--- config.mk ---
export PLATFORM = asap7
export DESIGN_NAME = lagarto_plic_target_controller
export DESIGN_NICKNAME = d
export VERILOG_FILES = /design/src/rtl/lagarto_plic_target_controller.sv
export SDC_FILE = /design/constraint.sdc
export NUM_CORES = 1
export LEC_CHECK = 0
export BUFFER_PORTS_ARGS = -buffer_cell BUFx2_ASAP7_75t_R
export CAP_MARGIN = 25
export CORE_MARGIN = 1
export CORE_UTILIZATION = 41
export CORNER = BC
export DETAILED_ROUTE_END_ITERATION = 12
export HOLD_SLACK_MARGIN = 8.0
export PLACE_DENSITY = 0.7
export SETUP_SLACK_MARGIN = 5.0
export SLEW_MARGIN = 20
export SYNTH_ARGS = -nofsm -noshare
export SYNTH_HDL_FRONTEND = slang
export SYNTH_SLANG_ARGS = --single-unit
--- constraint.sdc ---
# times in ps, capacitances in fF
create_clock -name clk_i -period 869 [get_ports clk_i]
set_clock_uncertainty 15 [all_clocks]
set_input_delay 173.8 -clock clk_i [delete_from_list [all_inputs] [get_ports clk_i]]
set_output_delay 173.8 -clock clk_i [all_outputs]
set_load 1 [all_outputs]
--- src/rtl/lagarto_plic_target_controller.sv ---
// Lagarto PLIC per-target core: pending latch, iterative best-source scan,
// notification against threshold and the claim/complete handshake.
module lagarto_plic_target_controller #(
  parameter int NUMBER_OF_INTERRUPT_SOURCES = 32,
  parameter int PRIORITY_WIDTH              = 3,
  parameter int MXLEN                       = 64
) (
  input  logic                                                  clk_i,
  input  logic                                                  rstn_i,
  input  logic [NUMBER_OF_INTERRUPT_SOURCES-1:0]                interrupt_request_i,
  input  logic [NUMBER_OF_INTERRUPT_SOURCES*PRIORITY_WIDTH-1:0] interrupt_priority_i,
  input  logic [NUMBER_OF_INTERRUPT_SOURCES-1:0]                interrupt_enable_i,
  input  logic [PRIORITY_WIDTH-1:0]                             interrupt_threshold_i,
  input  logic                                                  interrupt_claim_i,
  input  logic                                                  interrupt_complete_i,
  output logic                                                  interrupt_notification_o,
  output logic [MXLEN-1:0]                                      interrupt_id_o,
  output logic [NUMBER_OF_INTERRUPT_SOURCES-1:0]                interrupt_complete_o,
  output logic [NUMBER_OF_INTERRUPT_SOURCES-1:0]                interrupt_pending_o
);

  localparam int N   = NUMBER_OF_INTERRUPT_SOURCES;
  localparam int PW  = PRIORITY_WIDTH;
  localparam int IDW = $clog2(N);

  localparam logic [IDW-1:0] FIRST_IDX = IDW'(1);
  localparam logic [IDW-1:0] LAST_IDX  = IDW'(N-1);
  localparam logic [N-1:0]   SRC_MASK  = {{(N-1){1'b1}}, 1'b0};

  typedef enum logic {
    READY,
    CLAIMED
  } state_e;

  state_e           state_q, state_d;
  logic [N-1:0]     pending_q, pending_d;
  logic [IDW-1:0]   scan_idx_q, scan_idx_d;
  logic [IDW-1:0]   best_id_q, best_id_d;
  logic [PW-1:0]    best_prio_q, best_prio_d;
  logic [IDW-1:0]   result_id_q, result_id_d;
  logic [PW-1:0]    result_prio_q, result_prio_d;
  logic [IDW-1:0]   claimed_id_q, claimed_id_d;
  logic             notif_q, notif_d;
  logic [MXLEN-1:0] id_q, id_d;
  logic [N-1:0]     complete_q, complete_d;

  logic [PW-1:0]  prio_arr [N];
  logic [IDW-1:0] run_id;
  logic [PW-1:0]  run_prio;
  logic [PW-1:0]  cur_prio;
  logic           cand;
  logic [IDW-1:0] scan_id;
  logic [PW-1:0]  scan_prio;
  logic [IDW-1:0] claim_id;

  always_comb begin
    for (int k = 0; k < N; k++) begin
      prio_arr[k] = interrupt_priority_i[k*PW +: PW];
    end
  end

  // Running best restarts at the first index of every sweep
  always_comb begin
    run_id    = best_id_q;
    run_prio  = best_prio_q;
    if (scan_idx_q == FIRST_IDX) begin
      run_id   = '0;
      run_prio = '0;
    end
    cur_prio  = prio_arr[scan_idx_q];
    cand      = pending_q[scan_idx_q]
              & interrupt_enable_i[scan_idx_q]
              & (cur_prio != '0)
              & (cur_prio > run_prio);
    scan_id   = cand ? scan_idx_q : run_id;
    scan_prio = cand ? cur_prio   : run_prio;
  end

  assign claim_id = notif_q ? result_id_q : '0;

  always_comb begin
    state_d       = state_q;
    pending_d     = pending_q;
    best_id_d     = scan_id;
    best_prio_d   = scan_prio;
    result_id_d   = result_id_q;
    result_prio_d = result_prio_q;
    claimed_id_d  = claimed_id_q;
    id_d          = id_q;
    complete_d    = '0;
    scan_idx_d    = scan_idx_q + FIRST_IDX;
    notif_d       = (result_prio_q > interrupt_threshold_i)
                  && (result_id_q != '0)
                  && (state_q == READY);

    if (scan_idx_q == LAST_IDX) begin
      scan_idx_d    = FIRST_IDX;
      result_id_d   = scan_id;
      result_prio_d = scan_prio;
    end

    unique case (state_q)
      READY: begin
        if (interrupt_claim_i) begin
          id_d = MXLEN'(claim_id);
          if (claim_id != '0) begin
            pending_d[claim_id] = 1'b0;
            claimed_id_d        = claim_id;
            notif_d             = 1'b0;
            result_id_d         = '0;
            result_prio_d       = '0;
            best_id_d           = '0;
            best_prio_d         = '0;
            scan_idx_d          = FIRST_IDX;
            state_d             = CLAIMED;
          end
        end
      end
      CLAIMED: begin
        notif_d = 1'b0;
        if (interrupt_claim_i) begin
          id_d = '0;
        end
        if (interrupt_complete_i) begin
          complete_d[claimed_id_q] = 1'b1;
          state_d                  = READY;
        end
      end
      default: state_d = READY;
    endcase

    // A new request wins over a same-cycle claim clear
    pending_d = pending_d | (interrupt_request_i & SRC_MASK);
  end

  always_ff @(posedge clk_i or negedge rstn_i) begin
    if (!rstn_i) begin
      state_q       <= READY;
      pending_q     <= '0;
      scan_idx_q    <= FIRST_IDX;
      best_id_q     <= '0;
      best_prio_q   <= '0;
      result_id_q   <= '0;
      result_prio_q <= '0;
      claimed_id_q  <= '0;
      notif_q       <= 1'b0;
      id_q          <= '0;
      complete_q    <= '0;
    end else begin
      state_q       <= state_d;
      pending_q     <= pending_d;
      scan_idx_q    <= scan_idx_d;
      best_id_q     <= best_id_d;
      best_prio_q   <= best_prio_d;
      result_id_q   <= result_id_d;
      result_prio_q <= result_prio_d;
      claimed_id_q  <= claimed_id_d;
      notif_q       <= notif_d;
      id_q          <= id_d;
      complete_q    <= complete_d;
    end
  end

  assign interrupt_notification_o = notif_q;
  assign interrupt_id_o           = id_q;
  assign interrupt_complete_o     = complete_q;
  assign interrupt_pending_o      = pending_q;

endmodule

--- asap7_excerpts/config.mk ---
# Some lines of asap7/config.mk
# A value set with ?= is a default, which the design's own settings replace.
export DONT_USE_CELLS          = *x1p*_ASAP7* *xp*_ASAP7*
export DONT_USE_CELLS          += SDF* ICG*
export MIN_ROUTING_LAYER       ?= M2
export MIN_CLK_ROUTING_LAYER   ?= M4
export MAX_ROUTING_LAYER       ?= M7
--- asap7_excerpts/tech.lef ---
# Some lines of asap7/lef/asap7_tech_1x_201209.lef
LAYER M2
  TYPE ROUTING ;
  DIRECTION HORIZONTAL ;
  WIDTH 0.018 ;
  PITCH 0.045 0.036 ;
END M2
LAYER M3
  TYPE ROUTING ;
  DIRECTION VERTICAL ;
  PITCH 0.036 ;
  WIDTH 0.018 ;
END M3
LAYER M4
  TYPE ROUTING ;
  DIRECTION HORIZONTAL ;
  PITCH 0.048 ;
  WIDTH 0.024 ;
END M4
LAYER M5
  TYPE ROUTING ;
  DIRECTION VERTICAL ;
  PITCH 0.048 ;
  WIDTH 0.024 ;
END M5
LAYER M6
  TYPE ROUTING ;
  DIRECTION HORIZONTAL ;
  PITCH 0.064 ;
  WIDTH 0.032 ;
END M6
LAYER M7
  TYPE ROUTING ;
  DIRECTION VERTICAL ;
  PITCH 0.064 ;
  WIDTH 0.032 ;
  TYPE ROUTING ;
  DIRECTION VERTICAL ;
END M7
# Some lines of asap7/lef/asap7sc7p5t_28_R_1x_220121a.lef
SITE asap7sc7p5t
  CLASS CORE ;
  SIZE 0.054 BY 0.270 ;
END asap7sc7p5t
--- asap7_excerpts/setRC.tcl ---
# Some lines of asap7/setRC.tcl
# Resistance in kohm and capacitance in fF, per um of wire. Final timing uses extracted values instead.
set_layer_rc -layer M2 -resistance 4.62311E-02 -capacitance 1.84542E-01
set_layer_rc -layer M3 -resistance 3.63251E-02 -capacitance 1.53955E-01
set_layer_rc -layer M4 -resistance 2.03083E-02 -capacitance 1.89434E-01
set_layer_rc -layer M5 -resistance 1.93005E-02 -capacitance 1.71593E-01
set_layer_rc -layer M6 -resistance 1.18619E-02 -capacitance 1.76146E-01
set_layer_rc -layer M7 -resistance 1.25311E-02 -capacitance 1.47030E-01
set_wire_rc -signal -resistance 3.23151E-02 -capacitance 1.73323E-01
set_wire_rc -clock -resistance 5.13971E-02 -capacitance 1.44549E-01
--- asap7_excerpts/cells.lib ---
/* Excerpt of the cell library that the flow read, with its values unchanged. Cells: for some kinds
   of gate, the type with the most total area after synthesis (run 1). Some cells of the worst setup
   path after layout (run 1) are included. Some of that path's arcs have their delay table, in full.
   Units and nominal conditions, the same in each file, are given once. Other cells, attributes and
   tables are omitted. */
/* asap7/lib/NLDM/asap7sc7p5t_INVBUF_RVT_FF_nldm_220122.lib.gz */
library (asap7sc7p5t_INVBUF_RVT_FF_nldm_211120) {
  delay_model : table_lookup;
  capacitive_load_unit (1,ff);
  leakage_power_unit : "1pW";
  time_unit : "1ps";
  voltage_unit : "1V";
  input_threshold_pct_fall : 50;
  input_threshold_pct_rise : 50;
  nom_temperature : 0;
  nom_voltage : 0.77;
  output_threshold_pct_fall : 50;
  output_threshold_pct_rise : 50;
  slew_lower_threshold_pct_fall : 10;
  slew_lower_threshold_pct_rise : 10;
  slew_upper_threshold_pct_fall : 90;
  slew_upper_threshold_pct_rise : 90;
  operating_conditions (PVT_0P77V_0C) {
    process : 1;
    temperature : 0;
    voltage : 0.77;
  }
  lu_table_template (delay_template_7x7_x1) {
    variable_1 : input_net_transition;
    variable_2 : total_output_net_capacitance;
  }
  cell (BUFx2_ASAP7_75t_R) {
    area : 0.0729;
    leakage_power () {
      value : 86.9786;
    }
    pin (Y) {
      direction : output;
      function : "A";
      max_capacitance : 92.16;
    }
    pin (A) {
      direction : input;
      capacitance : 0.577042;
    }
  }
  cell (INVx2_ASAP7_75t_R) {
    area : 0.05832;
    pin (Y) {
      direction : output;
      function : "!A";
      max_capacitance : 92.16;
      timing () {
        related_pin : "A";
        timing_sense : negative_unate;
        timing_type : combinational;
        cell_rise (delay_template_7x7_x1) {
          index_1 ("5, 10, 20, 40, 80, 160, 320");
          index_2 ("1.44, 2.88, 5.76, 11.52, 23.04, 46.08, 92.16");
          values ( \
            "4.89116, 6.83512, 10.7036, 18.2808, 33.4802, 63.7118, 124.294", \
            "6.27745, 8.52927, 12.3304, 19.9639, 35.1223, 65.3697, 125.889", \
            "8.25895, 11.2629, 15.8389, 23.4689, 38.5453, 68.7406, 129.233", \
            "10.978, 14.9511, 21.1601, 30.3434, 45.7047, 75.9444, 136.188", \
            "14.7425, 20.1642, 28.4331, 40.8575, 59.4439, 89.9515, 150.031", \
            "20.3441, 27.3995, 38.5863, 55.3843, 80.322, 117.479, 178.268", \
            "28.7247, 38.2065, 52.6754, 75.2637, 109.333, 159.068, 234.122" \
          );
        }
      }
    }
    pin (A) {
      direction : input;
      capacitance : 1.32045;
    }
  }
}
/* asap7/lib/NLDM/asap7sc7p5t_SIMPLE_RVT_FF_nldm_211120.lib.gz */
library (asap7sc7p5t_SIMPLE_RVT_FF_nldm_250407) {
  cell (NAND2x1_ASAP7_75t_R) {
    area : 0.08748;
    cell_leakage_power : 73.0228;
    leakage_power () {
      value : 73.0228;
    }
    pin (Y) {
      direction : output;
      function : "(!A) + (!B)";
      max_capacitance : 46.08;
    }
    pin (A) {
      direction : input;
      capacitance : 1.07898;
    }
    pin (B) {
      direction : input;
      capacitance : 1.08055;
    }
  }
}
/* asap7/lib/NLDM/asap7sc7p5t_SEQ_RVT_FF_nldm_220123.lib */
library (asap7sc7p5t_SEQ_RVT_FF_nldm_220123) {
  lu_table_template (delay_template_7x7) {
    variable_1 : input_net_transition;
    variable_2 : total_output_net_capacitance;
  }
  cell (DFFASRHQNx1_ASAP7_75t_R) {
    area : 0.37908;
    leakage_power () {
      value : 190.671;
    }
    pin (QN) {
      direction : output;
      function : "IQN";
      max_capacitance : 46.08;
      timing () {
        related_pin : "CLK";
        timing_sense : non_unate;
        timing_type : rising_edge;
        cell_fall (delay_template_7x7) {
          index_1 ("5, 10, 20, 40, 80, 160, 320");
          index_2 ("0.72, 1.44, 2.88, 5.76, 11.52, 23.04, 46.08");
          values ( \
            "36.5224, 40.4407, 46.7566, 56.3899, 71.9257, 99.6584, 153.253", \
            "38.0546, 41.9779, 48.2945, 57.9249, 73.4601, 101.169, 154.744", \
            "40.8568, 44.7739, 51.0991, 60.73, 76.2625, 103.966, 157.508", \
            "45.0069, 48.9207, 55.2367, 64.8754, 80.4174, 108.155, 161.747", \
            "50.5199, 54.4289, 60.7485, 70.3828, 85.9414, 113.695, 167.257", \
            "57.7569, 61.6462, 67.9493, 77.5765, 93.1119, 120.851, 174.49", \
            "66.8251, 70.6945, 76.9778, 86.5942, 102.135, 129.85, 183.41" \
          );
        }
      }
    }
    pin (CLK) {
      direction : input;
      capacitance : 0.503152;
    }
    pin (D) {
      direction : input;
      capacitance : 0.623429;
    }
    pin (RESETN) {
      direction : input;
      capacitance : 0.802909;
    }
    pin (SETN) {
      direction : input;
      capacitance : 1.16446;
    }
    ff (IQN,IQNN) {
      clear : "!SETN";
      clocked_on : "CLK";
      next_state : "!D";
      preset : "!RESETN";
    }
  }
}
Word-level counts from Yosys, hierarchy flattened
Index checks and enable logic that the tools add are counted.

Flip-flop bits (word level): 156. Input bits: 167. Output and inout port bits: 129.

$add $sub $neg: 1. Order comparisons: 8. Equal/unequal tests: 4. Mux-type cells: 49. Bitwise gates (word level): 8. Reduce and logical (&&, ||, !) cells: 9.

Operators with widths (number): 32-bit 2-to-1 mux (5); 64-bit 2-to-1 mux (2); 64-bit one-hot mux with 2 select lines (1); 5-bit 2-to-1 mux (14); 3-bit 2-to-1 mux (11); 32-bit bitwise AND (1); 32-bit inverter (1); 32-bit bitwise OR (1); 5-bit by 6-bit < comparator with 1-bit output (second input constant) (3); 3-bit binary-select mux with 5-bit select (1); 1-bit binary-select mux with 5-bit select (2); 1-bit demux with 5-bit select (2); 5-bit by 1-bit >= comparator with 1-bit output (second input constant) (2); 5-bit nonzero test (2); 1-bit 2-to-1 mux (9); 6-bit >= comparator (second input constant) (1); 3-bit greater-than comparator (2); 5-bit inverter with 6-bit output (1); 5-bit by 1-bit adder with 5-bit output (second input constant) (1); 5-bit by 1-bit equality test with 1-bit output (second input constant) (1); 5-bit equality test (second input constant) (1); 1-bit logical AND (4); 2-bit inequality test (second input constant) (2); 1-bit one-hot mux with 2 select lines (2); 5 further kinds (7).

Depth between registers and ports, before layout
Gate-level depths: netlist (run 1).

Depth after elaboration: 12. Depth in mapped cells: 12. Gate-level depth less buffers: 9.

Worst setup path after synthesis (run 1)
No wires, ideal clock.

Path type: in2reg. From: input interrupt_priority_i[84]. To: register result_prio_q[0]. Setup time: 14.8 ps. Arrival: 355.1 ps. Required time: 839.2 ps. Path slack: 484.2 ps. Stages on the path: 10. Path buffers: 1. Cell sequence: AND2x2 -> AO21x1 -> AO22x1 -> OA22x2 -> AND5x2 -> OR4x1 -> OA21x2 -> BUFx6f -> AOI21x1 -> OA31x2.

Longest elaborated chain between the ends: 11. Elaborated cells between the ends (all ways): 12. Classes of those cells: order compare (1); mux (8); bitwise (2); reduce/logical (1).

RTL lines: from (decl) (line 11) `input logic [NUMBER_OF_INTERRUPT_SOURCES*PRIORITY_WIDTH-1:0] interrupt_priority_i,`; 3-bit binary-select mux with 5-bit select (*) (line 70) `cur_prio = prio_arr[scan_idx_q];`; 3-bit 2-to-1 mux (not written as such) (*) (2 in a row) (line 70); branches (longest 3 deep; another with 3-bit greater-than comparator); 3-bit 2-to-1 mux (*) (line 76) `scan_prio = cand ? cur_prio : run_prio;`; 3-bit 2-to-1 mux (*) (line 96) `if (scan_idx_q == LAST_IDX) begin`; 3-bit 2-to-1 mux (line 106) `if (claim_id != '0) begin`; 3-bit 2-to-1 mux (line 104) `if (interrupt_claim_i) begin`; 3-bit 2-to-1 mux (*) (line 102) `unique case (state_q)`; via result_prio_d[0] (line 41) `logic [PW-1:0] result_prio_q, result_prio_d;`; to (signal assigned) (line 156) `result_prio_q <= result_prio_d;`; to (decl) (line 41).

Mark *: on every way through the listed nets, which the timed path passes. The select of a mux whose other input is x is not followed. A chain may end at the register's enable or synchronous reset.

Final worst setup path (run 1)
From: register scan_idx_q[0]. To: register result_id_q[2].

Longest elaborated chain between the ends: 12. Elaborated cells between the ends (all ways): 22. Classes of those cells: order compare (1); eq/ne (2); mux (14); bitwise (4); reduce/logical (1).

RTL lines: from (decl) (line 37) `logic [IDW-1:0] scan_idx_q, scan_idx_d;`; from (signal assigned) (line 152) `scan_idx_q <= scan_idx_d;`; branches (longest 8 deep; another with 3-bit greater-than comparator); 5-bit 2-to-1 mux (*) (line 96); 5-bit 2-to-1 mux (line 106); 5-bit 2-to-1 mux (line 104); 5-bit 2-to-1 mux (*) (line 102); via result_id_d[2] (line 40) `logic [IDW-1:0] result_id_q, result_id_d;`; to (signal assigned) (line 155) `result_id_q <= result_id_d;`; to (decl) (line 40).

Marks and branches as above.

Cells and area after synthesis (run 1), for the excerpt's cell types
Cells by type: DFFASRHQNx1 (number 97, area of all instances 36.771 µm²); NAND2x1 (number 101, area of all instances 8.835 µm²); BUFx2 (number 75, area of all instances 5.468 µm²); INVx2 (number 2, area of all instances 0.117 µm²); types not in the excerpt (36) (number 431, area of all instances 39.162 µm²); all cells (number 706, area of all instances 90.352 µm²).

Worst setup path after layout (run 1), arc by arc
Loads are pin plus wire capacitance. Wire resistance can move a delay away from a plain table lookup.

Path type: reg2reg. Clock arrival at the launching flip-flop: 50.5 ps.

Arcs: DFFASRHQNx1 (timing arc CLK->QN, edges rise->fall, input wire delay 0.0 ps, input slew 24.3 ps, fanout 32, load 29.65 fF, cell delay 116.7 ps, arrival at the output 167.3 ps); INVx2 (timing arc A->Y, edges fall->rise, input wire delay 3.2 ps, input slew 165.1 ps, fanout 18, load 17.36 fF, cell delay 67.1 ps, arrival at the output 237.6 ps); AND2x2 (timing arc A->Y, edges rise->rise, input wire delay 3.1 ps, input slew 94.5 ps, fanout 9, load 8.60 fF, cell delay 33.9 ps, arrival at the output 274.6 ps); AND3x1 (timing arc C->Y, edges rise->rise, input wire delay 2.1 ps, input slew 33.7 ps, fanout 15, load 16.11 fF, cell delay 61.6 ps, arrival at the output 338.3 ps); OR2x2 (timing arc B->Y, edges rise->rise, input wire delay 1.8 ps, input slew 104.6 ps, fanout 2, load 2.78 fF, cell delay 31.1 ps, arrival at the output 371.2 ps); AND5x2 (timing arc A->Y, edges rise->rise, input wire delay 0.4 ps, input slew 14.1 ps, fanout 3, load 2.17 fF, cell delay 25.6 ps, arrival at the output 397.1 ps); AND2x2 (timing arc B->Y, edges rise->rise, input wire delay 0.1 ps, input slew 14.2 ps, fanout 2, load 1.76 fF, cell delay 17.6 ps, arrival at the output 414.9 ps); OA21x2 (timing arc A1->Y, edges rise->rise, input wire delay 0.0 ps, input slew 9.6 ps, fanout 16, load 14.81 fF, cell delay 35.6 ps, arrival at the output 450.5 ps); AND2x2 (timing arc B->Y, edges rise->rise, input wire delay 2.0 ps, input slew 50.5 ps, fanout 4, load 2.77 fF, cell delay 25.7 ps, arrival at the output 478.1 ps); OA211x2 (timing arc A1->Y, edges rise->rise, input wire delay 0.2 ps, input slew 13.3 ps, fanout 1, load 0.79 fF, cell delay 20.4 ps, arrival at the output 498.7 ps).

Arrival: 498.8 ps. Required time: 890.7 ps. Path slack: 391.9 ps.

==> impl_metrics.csv, run 1 <==
group,metric,value,unit
timing,worstMarginPinSlew,193.3,ps
clock_network,cts_resized,0,
clock_network,clkSinkCount,97,
setup_path,critical_path_class,"register to register",
final_layout,final_nets,1183,
clock_network,clk_latency,52,ps
pwr,powerDensity,7035,mW/mm^2
setup_path,arrival,499,ps
global_route,overflow,0,
global_route,grt_pass1_vias,6908,
timing,maxSlewHeadroom,39.58,%
setup_path,crit_chain,"INVx2 -> AND2x2 -> AND3x1 -> OR2x2 -> AND5x2 -> AND2x2 -> OA21x2 -> AND2x2 -> OA211x2",
setup_path,crit_fanout,32,
routing,vias_per_cell,6.494,
clock_network,ctsLongestPathBuffers,2,
logic_synthesis,ys_warn_count,1,
clock_network,cts_made_buffers,9,
setup_path,critPathSlowestCell,"DFFASRHQNx1",
final_layout,multi_input_area,41.45,sq um
timing,drv_slew,0,
placement,place.gp.congestion,0.5692,
logic_synthesis,ys.flop_type,"DFFASRHQNx1",
clock_network,cts_setup_buffers,0,
routing,drtPass1Iterations,6,
routing,vias,7332,
pwr,clock_power_share,12.8,%
floorplan,start_util,41.88,%
logic_synthesis,yosys.cell_types.count,40,
logic_synthesis,async_flop_share,100.0,%
floorplan,coreArea,215.7,sq um
final_layout,num_antenna_cells,0,
timing,hold_slack,23.63,ps
final_layout,mostFrequentLayoutCells,"235 x BUFx2, 101 x NAND2x1, 97 x DFFASRHQNx1, 97 x TIEHIx1, 93 x INVx1",
status,status,"complete, no violations",
timing,rsz0062_at_grt,"no",
flow_run,maxCapViolCount,0,
pwr,switchingPower,366.8,uW
placement,pre_cts_ws,400.2,ps
routing,drc,0,
clock_network,htreeDepth,3,
logic_synthesis,yosysSeqAreaShare,40.70,%
setup_path,crit_top_cell,"AND2x2",
setup_path,endpoint_kind,"register",
floorplan,die_x,16.84,microns
pwr,p_int,423.0,uW
clock_network,clk_pin_slew,25,ps
timing,finalCritPeriodShare,54.90,%
setup_path,crit_cells,9,
timing,setup_tns,0,ps
hold_path,holdCritPathClass,"register to register",
setup_path,crit_required,891,ps
pwr,p_total,789.8,uW
final_layout,fin_util,52.04,%
floorplan,die_h,16.84,microns
floorplan,pin_count,296,
routing,routed_wl,2.282,mm
final_layout,area.growth.synth_to_final,24.25,%
final_layout,layout_commonest_cell,"BUFx2",
logic_synthesis,avgSynthCellArea,0.1280,sq um
setup_path,start_kind,"register",
global_route,grt_max_degree,53,
routing,wl_per_cell,2.021,microns
timing,hold_violations,0,
setup_path,path_buf_inv,1,
setup_path,rrSetupSlack,392,ps
logic_synthesis,synth_cells,706,
pwr,p_leak,58.54,nW
final_layout,stdcell_area,112.3,sq um
logic_synthesis,synth_seq_cells,97,
pwr,p_seq_share,27.4,%
setup_path,max_stage_delay,117,ps
final_layout,final-seq-area,36.77,sq um
pwr,swShare,46.44,%
placement,placed_cell_area,109.8,sq um
final_layout,fin_cells,1129,
clock_network,clockRootBuffer,"BUFx4",
timing,fin_crit,477.1,ps
timing,setup_violations,0,
timing,layout_setup_ws,391.9,ps
routing,drt_iter0_drc,173,
final_layout,drive_gt1_share,36.53,%
placement,place_inst,1113,
placement,place_hpwl,1.820,mm
global_route,track_usage,9.514,%
hold_path,hold_depth,1,
timing,max_freq,2096,MHz
placement,port_buffers,235,
clock_network,cts_tree,"done",
logic_synthesis,synthesis.area,90.35,sq um
clock_network,cts_hold_buffers,0,
final_layout,nFillCells,1237,
routing,antenna_left,0,
global_route,grt_pass1_wl,3.462,mm
pwr,vdd_drop_max,2.462,mV
pwr,pwr-share-comb,59.8,%
setup_path,cp_top_family,"simple AND/OR/NAND/NOR gates",
floorplan,design.die.area,283.7,sq um
setup_path,ff2ff_path_depth,9,
floorplan,placementRows,54,
logic make-up (layout without fill, tap and decap cells):
kind of cell               after synthesis  after routing  synth area share (%)
other                                    2            156               0.09682
DFF                                     97             97                 40.70
adders and majority gates                1              1                0.1452
buffers and inverters                  188            349                 13.33
and+or+nand+nor                        273            273                 27.35
AOI/OAI and AO/OA                      145            145                 18.38
cell type report:
type	instances	area share, %
multi-input combinational	419	36.92
sequential	97	32.75
timing repair buffer	237	15.42
tie	156	6.078
inverter	96	3.805
tap	108	2.805
clock inverter	7	1.403
clock buffer	9	0.8182
synth_stat cells (all sizes together) (6+ instances only):
library cell	instances	share of area [%]
AND2	51	5.0
AND3	54	5.2
AND4	12	1.4
AO21	50	4.8
AO33	12	1.9
AOI21	8	1.0
AOI211	6	1.2
BUF	92	8.6
DFFASRHQN	97	41
INV	96	4.7
NAND2	101	9.8
NOR2	16	1.6
OA21	11	1.2
OA211	16	2.1
OAI21	18	2.3
OR2	17	1.6
OR3	16	1.5
registers in the layout, summed over array words and instances, names as in the netlist:
register / flops
interrupt_pending_o: 32
best_prio_q: 3
scan_idx_q: 5
best_id_q: 5
result_id_q: 5
interrupt_id_o: 5
interrupt_notification_o: 1
claimed_id_q: 5
state_q: 1
result_prio_q: 3
interrupt_complete_o: 32
per-layer routing:
metal  wire (microns)  up-vias  GRT usage, %  share of wire [%]
M7                  0        -             0                  0
M6                  0        0             0                  0
M5                202        0         5.509                8.9
M4                278      174         3.643                 12
M3               1003      567         17.49                 44
M2                797     3845         20.52                 35
M1                  -     2746             -                  -
power by group through the flow:
stage | Sequential (mW) | Clock [mW] | Combinational, mW
after global routing | 0.220 | 0.107 | 0.492
after CTS | 0.216 | 0.102 | 0.469
after floorplan | 0.187 | 0 | 0.484
after detailed placement | 0.221 | 0 | 0.469
final | 0.217 | 0.101 | 0.472
after global placement | 0.220 | 0 | 0.466
worst paths after layout:
check                                         startpoint                                 end
max                              scan_idx_q[0]$_DFF_PN1_            result_id_q[2]$_DFF_PN0_
min                        interrupt_id_o[4]$_DFFE_PN0P_       interrupt_id_o[4]$_DFFE_PN0P_
max reg2reg                      scan_idx_q[0]$_DFF_PN1_            result_id_q[2]$_DFF_PN0_
min reg2reg                interrupt_id_o[4]$_DFFE_PN0P_       interrupt_id_o[4]$_DFFE_PN0P_
max in group asynchronous                         rstn_i             scan_idx_q[0]$_DFF_PN1_
min in group asynchronous                         rstn_i  interrupt_complete_o[25]$_DFF_PN0_
No activity file was read; power rests on OpenSTA's default activity.
==> run 2: changes to the inputs <==
==> constraint.sdc (replaced) <==
# times in ps, capacitances in fF
create_clock -name clk_i -period 448 [get_ports clk_i]
set_clock_uncertainty 15 [all_clocks]
set_input_delay 89.6 -clock clk_i [delete_from_list [all_inputs] [get_ports clk_i]]
set_output_delay 89.6 -clock clk_i [all_outputs]
set_load 1 [all_outputs]
==> run 2 against run 1 <==
Effect of this change: cell area is 0.43% higher; wire length increased by 0.92%; global-route usage rose by 0.17 points; fmax up 23%; critical path type unchanged; largest cell class unchanged; largest power group unchanged; highest routed layer unchanged.
==> impl_metrics.csv, run 2 (same netlist as run 1, synthesis figures left out) <==
group,metric,value,unit
status,status,"complete, no violations",
setup_path,crit_required,471,ps
routing,drtPass1Iterations,4,
final_layout,final-seq-area,36.77,sq um
timing,setup_tns,0,ps
timing,rsz0062_at_grt,"no",
final_layout,mostFrequentLayoutCells,"235 x BUFx2, 101 x NAND2x1, 97 x DFFASRHQNx1, 97 x TIEHIx1, 93 x INVx1",
setup_path,critical_path_class,"register to register",
pwr,powerDensity,13600,mW/mm^2
placement,place.gp.congestion,0.5729,
clock_network,cts_resized,0,
timing,hold_violations,0,
clock_network,clockRootBuffer,"BUFx4",
floorplan,pin_count,296,
final_layout,nFillCells,1247,
routing,wl_per_cell,2.034,microns
final_layout,layout_commonest_cell,"BUFx2",
setup_path,arrival,410,ps
final_layout,area.growth.synth_to_final,24.79,%
global_route,grt_pass1_vias,6939,
setup_path,critPathSlowestCell,"DFFASRHQNx1",
clock_network,cts_hold_buffers,0,
routing,antenna_left,0,
floorplan,start_util,41.88,%
setup_path,crit_chain,"BUFx6f -> OR2x2 -> OAI21x1 -> AO32x1 -> AOI22x1 -> AND5x2 -> AND2x2 -> OA21x2 -> AO221x1 -> OA211x2",
timing,setup_violations,0,
flow_run,maxCapViolCount,0,
floorplan,coreArea,215.7,sq um
setup_path,max_stage_delay,77,ps
clock_network,clkSinkCount,97,
routing,wl_m3,1.016,mm
global_route,track_usage,9.689,%
timing,max_freq,2585,MHz
clock_network,cts_setup_buffers,0,
final_layout,final_nets,1186,
timing,drv_slew,0,
pwr,vdd_drop_max,4.604,mV
routing,vias,7318,
global_route,grt_max_degree,52,
final_layout,drive_gt1_share,36.72,%
clock_network,ctsLongestPathBuffers,2,
floorplan,placementRows,54,
timing,layout_setup_ws,61.20,ps
routing,drc,0,
timing,fin_crit,386.8,ps
placement,place_hpwl,1.839,mm
setup_path,path_buf_inv,1,
setup_path,start_kind,"register",
global_route,grt_pass1_wl,3.517,mm
placement,port_buffers,235,
global_route,overflow,0,
clock_network,htreeDepth,3,
final_layout,num_antenna_cells,0,
clock_network,clk_latency,51,ps
timing,worstMarginPinSlew,170.0,ps
routing,routed_wl,2.303,mm
final_layout,stdcell_area,112.7,sq um
routing,wl_m2,794,microns
clock_network,cts_made_buffers,9,
setup_path,crit_fanout,51,
routing,vias_per_cell,6.465,
placement,placed_cell_area,110.2,sq um
hold_path,holdCritPathClass,"register to register",
pwr,p_leak,58.96,nW
final_layout,multi_input_area,41.45,sq um
routing,wl_m4,282,microns
routing,drt_iter0_drc,169,
floorplan,die_x,16.84,microns
floorplan,design.die.area,283.7,sq um
timing,maxSlewHeadroom,46.88,%
setup_path,endpoint_kind,"register",
setup_path,cp_top_family,"compound AO/OA/AOI/OAI gates",
floorplan,die_h,16.84,microns
clock_network,clk_pin_slew,24,ps
clock_network,cts_tree,"done",
timing,finalCritPeriodShare,86.34,%
placement,pre_cts_ws,85.72,ps
==> run 2: cell count changes in the layout (fill, tap and decap cells not counted), sizes merged <==
cell	change
BUF	+3
==> run 2: final timing paths <==
kind	to	slack [ps]	cells past startpoint	from
max in group asynchronous	interrupt_id_o[4]$_DFFE_PN0P_	264	2	rstn_i
setup / recovery	result_prio_q[1]$_DFF_PN0_	61	10	scan_idx_q[1]$_DFF_PN0_
setup reg to reg	result_prio_q[1]$_DFF_PN0_	61	10	scan_idx_q[1]$_DFF_PN0_
hold / removal	interrupt_id_o[4]$_DFFE_PN0P_	23	1	interrupt_id_o[4]$_DFFE_PN0P_
hold reg to reg	interrupt_id_o[4]$_DFFE_PN0P_	23	1	interrupt_id_o[4]$_DFFE_PN0P_
min in group asynchronous	interrupt_complete_o[25]$_DFF_PN0_	45	1	rstn_i
==> run 2: cell type report <==
type,count,share of cell area [%]
clock inverter,7,1.435
sequential,97,32.61
tie,156,6.052
timing repair buffer,240,15.74
inverter,96,3.789
clock buffer,9,0.8147
multi-input combinational,419,36.76
tap,108,2.793
==> run 2: layer usage <==
metal	GRT usage (%)	vias up	part of all wire, %
M7	0	-	0
M1	-	2752	-
M2	20.92	3830	34
M6	0	0	0
M5	5.796	0	9.1
M4	3.491	185	12
M3	17.82	551	44
==> run 2: where the power goes <==
| group | internal, mW | total (mW) | switching (mW) | leakage, nW |
|---|---|---|---|---|
| Combinational | 0.432 | 0.939 | 0.508 | 46.6 |
| Sequential | 0.323 | 0.396 | 0.0733 | 11.0 |
| Clock | 0.0646 | 0.197 | 0.133 | 1.36 |
==> run 2: per-stage QoR <==
step	power, mW	utilization (%)	cells	hold slack, ps
2_1_floorplan	1.301	-	860	20.96
3_3_place_gp	1.333	51.09	1116	22.47
3_5_place_dp	1.335	51.09	1116	22.89
4_1_cts	1.527	52.26	1132	23.12
5_1_grt	1.590	52.26	1132	24.35
6_report	1.533	52.26	1132	23.38
==> run 3: changes to the inputs <==
--- a/config.mk
+++ b/config.mk
@@ -5,6 +5,7 @@
 export SDC_FILE = /design/constraint.sdc
 export NUM_CORES = 1
 export LEC_CHECK = 0
+export ABC_AREA = 1
 export BUFFER_PORTS_ARGS = -buffer_cell BUFx2_ASAP7_75t_R
 export CAP_MARGIN = 25
 export CORE_MARGIN = 1
@@ -12,7 +13,7 @@
 export CORNER = BC
 export DETAILED_ROUTE_END_ITERATION = 12
 export HOLD_SLACK_MARGIN = 8.0
-export PLACE_DENSITY = 0.7
+export PLACE_DENSITY = 0.69
 export SETUP_SLACK_MARGIN = 5.0
 export SLEW_MARGIN = 20
 export SYNTH_ARGS = -nofsm -noshare
==> constraint.sdc (replaced) <==
# times in ps, capacitances in fF
create_clock -name clk_i -period 490 [get_ports clk_i]
set_clock_uncertainty 15 [all_clocks]
set_input_delay 98 -clock clk_i [delete_from_list [all_inputs] [get_ports clk_i]]
set_output_delay 98 -clock clk_i [all_outputs]
set_load 1 [all_outputs]
==> run 3 against run 2 <==
Effect of this change: sequential power fell by 11%; utilization fell by 0.60 points; combinational power rose by 15%; worst hold slack got worse by 2.5 ps; fmax rose by 10%; count of clock-buffer cells in the layout is the same; critical path type unchanged; critical endpoint is now best_id_q[4]$_DFF_PN0_.
==> impl_metrics.csv, run 3 <==
group,metric,value,unit
final_layout,fin_cells,1226,
setup_path,arrival,372,ps
floorplan,pin_count,296,
floorplan,coreArea,232.7,sq um
timing,drv_slew,0,
routing,drt_iter0_drc,113,
floorplan,design.die.area,305.0,sq um
global_route,grt_max_degree,58,
timing,hold_slack,20.92,ps
clock_network,clk_latency,51,ps
clock_network,clkSinkCount,97,
routing,routed_wl,2.486,mm
setup_path,crit_top_cell,"AOI21x1",
logic_synthesis,synth_seq_cells,97,
final_layout,nFillCells,1322,
hold_path,holdCritPathClass,"register to register",
routing,drtPass1Iterations,4,
status,status,"complete, no violations",
logic_synthesis,yosys.cell_types.count,33,
floorplan,start_util,42.14,%
setup_path,path_buf_inv,1,
routing,antenna_left,0,
clock_network,cts_tree,"done",
timing,rsz0062_at_grt,"no",
logic_synthesis,async_flop_share,100.0,%
clock_network,cts_resized,0,
logic_synthesis,synth_commonest_cells,"131 x INVx1, 97 x DFFASRHQNx1, 86 x NOR2x1",
pwr,vdd_drop_max,4.868,mV
floorplan,placementRows,56,
placement,place.gp.congestion,0.5595,
final_layout,final_nets,1276,
setup_path,critical_path_class,"register to register",
logic_synthesis,yosys.area.top_type_share,37.50,%
final_layout,multi_input_area,47.27,sq um
placement,place_inst,1210,
logic_synthesis,synth_cells,793,
setup_path,max_stage_delay,64,ps
placement,placed_cell_area,118.0,sq um
routing,vias_per_cell,6.227,
final_layout,mostFrequentLayoutCells,"235 x BUFx2, 131 x INVx1, 97 x DFFASRHQNx1, 97 x TIEHIx1, 86 x NOR2x1",
clock_network,clk_pin_slew,24,ps
routing,drc,0,
final_layout,stdcell_area,120.2,sq um
logic_synthesis,post-synth-top-count-cell,"INVx1",
clock_network,clockRootBuffer,"BUFx4",
setup_path,start_kind,"register",
final_layout,drive_gt1_share,27.83,%
timing,finalCritPeriodShare,71.46,%
timing,worstMarginPinSlew,214.7,ps
logic_synthesis,yosysTopAreaCell,"DFFASRHQNx1",
routing,wl_per_cell,2.028,microns
final_layout,layout_commonest_cell,"BUFx2",
clock_network,htreeDepth,3,
global_route,grt_util_m2,21.55,%
clock_network,cts_setup_buffers,0,
global_route,overflow,0,
global_route,grtUsagem3,17.15,%
floorplan,die_h,17.46,microns
timing,hold_violations,0,
logic_synthesis,avgSynthCellArea,0.1236,sq um
global_route,track_usage,9.722,%
final_layout,num_antenna_cells,0,
logic_synthesis,ys.flop_type,"DFFASRHQNx1",
global_route,grt_pass1_wl,3.714,mm
logic_synthesis,yosysSeqAreaShare,37.50,%
timing,maxSlewHeadroom,32.92,%
final_layout,final-seq-area,36.77,sq um
placement,port_buffers,235,
clock_network,cts_hold_buffers,0,
global_route,use_m4,3.837,%
final_layout,area.growth.synth_to_final,22.62,%
setup_path,critPathSlowestCell,"DFFASRHQNx1",
timing,max_freq,2856,MHz
timing,setup_tns,0,ps
timing,setup_violations,0,
global_route,grt.busiest_layer,"M2",
setup_path,cp_top_family,"simple AND/OR/NAND/NOR gates",
placement,place_hpwl,2.007,mm
clock_network,ctsLongestPathBuffers,2,
setup_path,crit_chain,"INVx5 -> AND4x1 -> NOR2x1 -> AOI21x1 -> NOR2x2 -> NAND2x2 -> AND2x4 -> OAI21x1 -> AOI21x1",
logic_synthesis,synthesis.area,98.05,sq um
setup_path,crit_fanout,46,
clock_network,cts_made_buffers,9,
logic_synthesis,ys_warn_count,1,
setup_path,crit_required,512,ps
pwr,p_leak,58.82,nW
flow_run,maxCapViolCount,0,
timing,fin_crit,350.1,ps
routing,vias,7634,
global_route,grt_pass1_vias,7150,
floorplan,die_x,17.46,microns
pwr,powerDensity,13370,mW/mm^2
setup_path,endpoint_kind,"register",
logic_synthesis,yosys-top-cells-area,"DFFASRHQNx1 38%, OAI21x1 9.9%, NOR2x1 7.7%",
-- run 3: cell types whose count changed in the layout (fill, tap and decap cells not counted), sizes merged, moves of 17 or more --
cell   delta
OAI21    +65
AND2     -20
AOI21    +29
NOR2     +73
NAND2    -17
INV      +42
-- run 3: logic make-up after synthesis --
family          count (synthesis)  share of synthesized area (%)
simple gates                  269                          25.65
buf+inv                       226                          14.20
compound gates                197                          22.29
flops                          97                          37.50
fa+ha+maj                       2                         0.2677
other cells                     2                        0.08922
-- run 3: worst paths after layout --
| check | from | endpoint | slack (ps) | cells after the start |
|---|---|---|---|---|
| setup / recovery | scan_idx_q[0]$_DFF_PN1_ | best_id_q[4]$_DFF_PN0_ | 140 | 9 |
| hold / removal | interrupt_pending_o[0]$_DFFE_PN0P_ | interrupt_pending_o[0]$_DFFE_PN0P_ | 21 | 1 |
| setup reg to reg | scan_idx_q[0]$_DFF_PN1_ | best_id_q[4]$_DFF_PN0_ | 140 | 9 |
| hold reg to reg | interrupt_pending_o[0]$_DFFE_PN0P_ | interrupt_pending_o[0]$_DFFE_PN0P_ | 21 | 1 |
| max in group asynchronous | rstn_i | claimed_id_q[1]$_DFFE_PN0P_ | 299 | 2 |
| min in group asynchronous | rstn_i | interrupt_complete_o[29]$_DFF_PN0_ | 61 | 1 |
-- run 3: per-stage QoR --
| stage | worst slack, ps | total power [mW] | util [%] |
|---|---|---|---|
| after floorplan | 205.5 | 1.357 | - |
| after global placement | 152.0 | 1.434 | 50.69 |
| after detailed placement | 152.7 | 1.439 | 50.69 |
| after CTS | 149.5 | 1.608 | 51.67 |
| after global routing | 128.8 | 1.676 | 51.67 |
| final | 139.9 | 1.607 | 51.67 |
-- run 3: cell type report --
cell class	count	area share (%)
Inverter	137	5.105
Timing Repair Buffer	240	14.71
Clock inverter	7	1.128
Multi-Input combinational cell	468	39.32
Clock buffer	9	0.7640
Sequential cell	97	30.58
Tap cell	112	2.716
Tie cell	156	5.675
-- run 3: worst reg2reg max path: cells and delay by family (launching register included) --
kind | cells | stage delay (ps)
buffers and inverters | 1 | 40
AOI/OAI and AO/OA | 3 | 44
and+or+nand+nor | 5 | 173
DFF | 1 | 64
-- run 3: per-layer routing --
metal	vias up	wire length, microns
M1	2915	-
M2	3952	879
M3	557	1057
M4	210	294
M5	0	254
M6	0	0
M7	-	0
-- run 3: power by group --
group | internal, mW | leakage, nW | switching (mW) | total (mW)
clock | 0.0567 | 1.25 | 0.116 | 0.173
sequential | 0.298 | 11.0 | 0.0532 | 0.351
combinational | 0.376 | 46.6 | 0.707 | 1.08
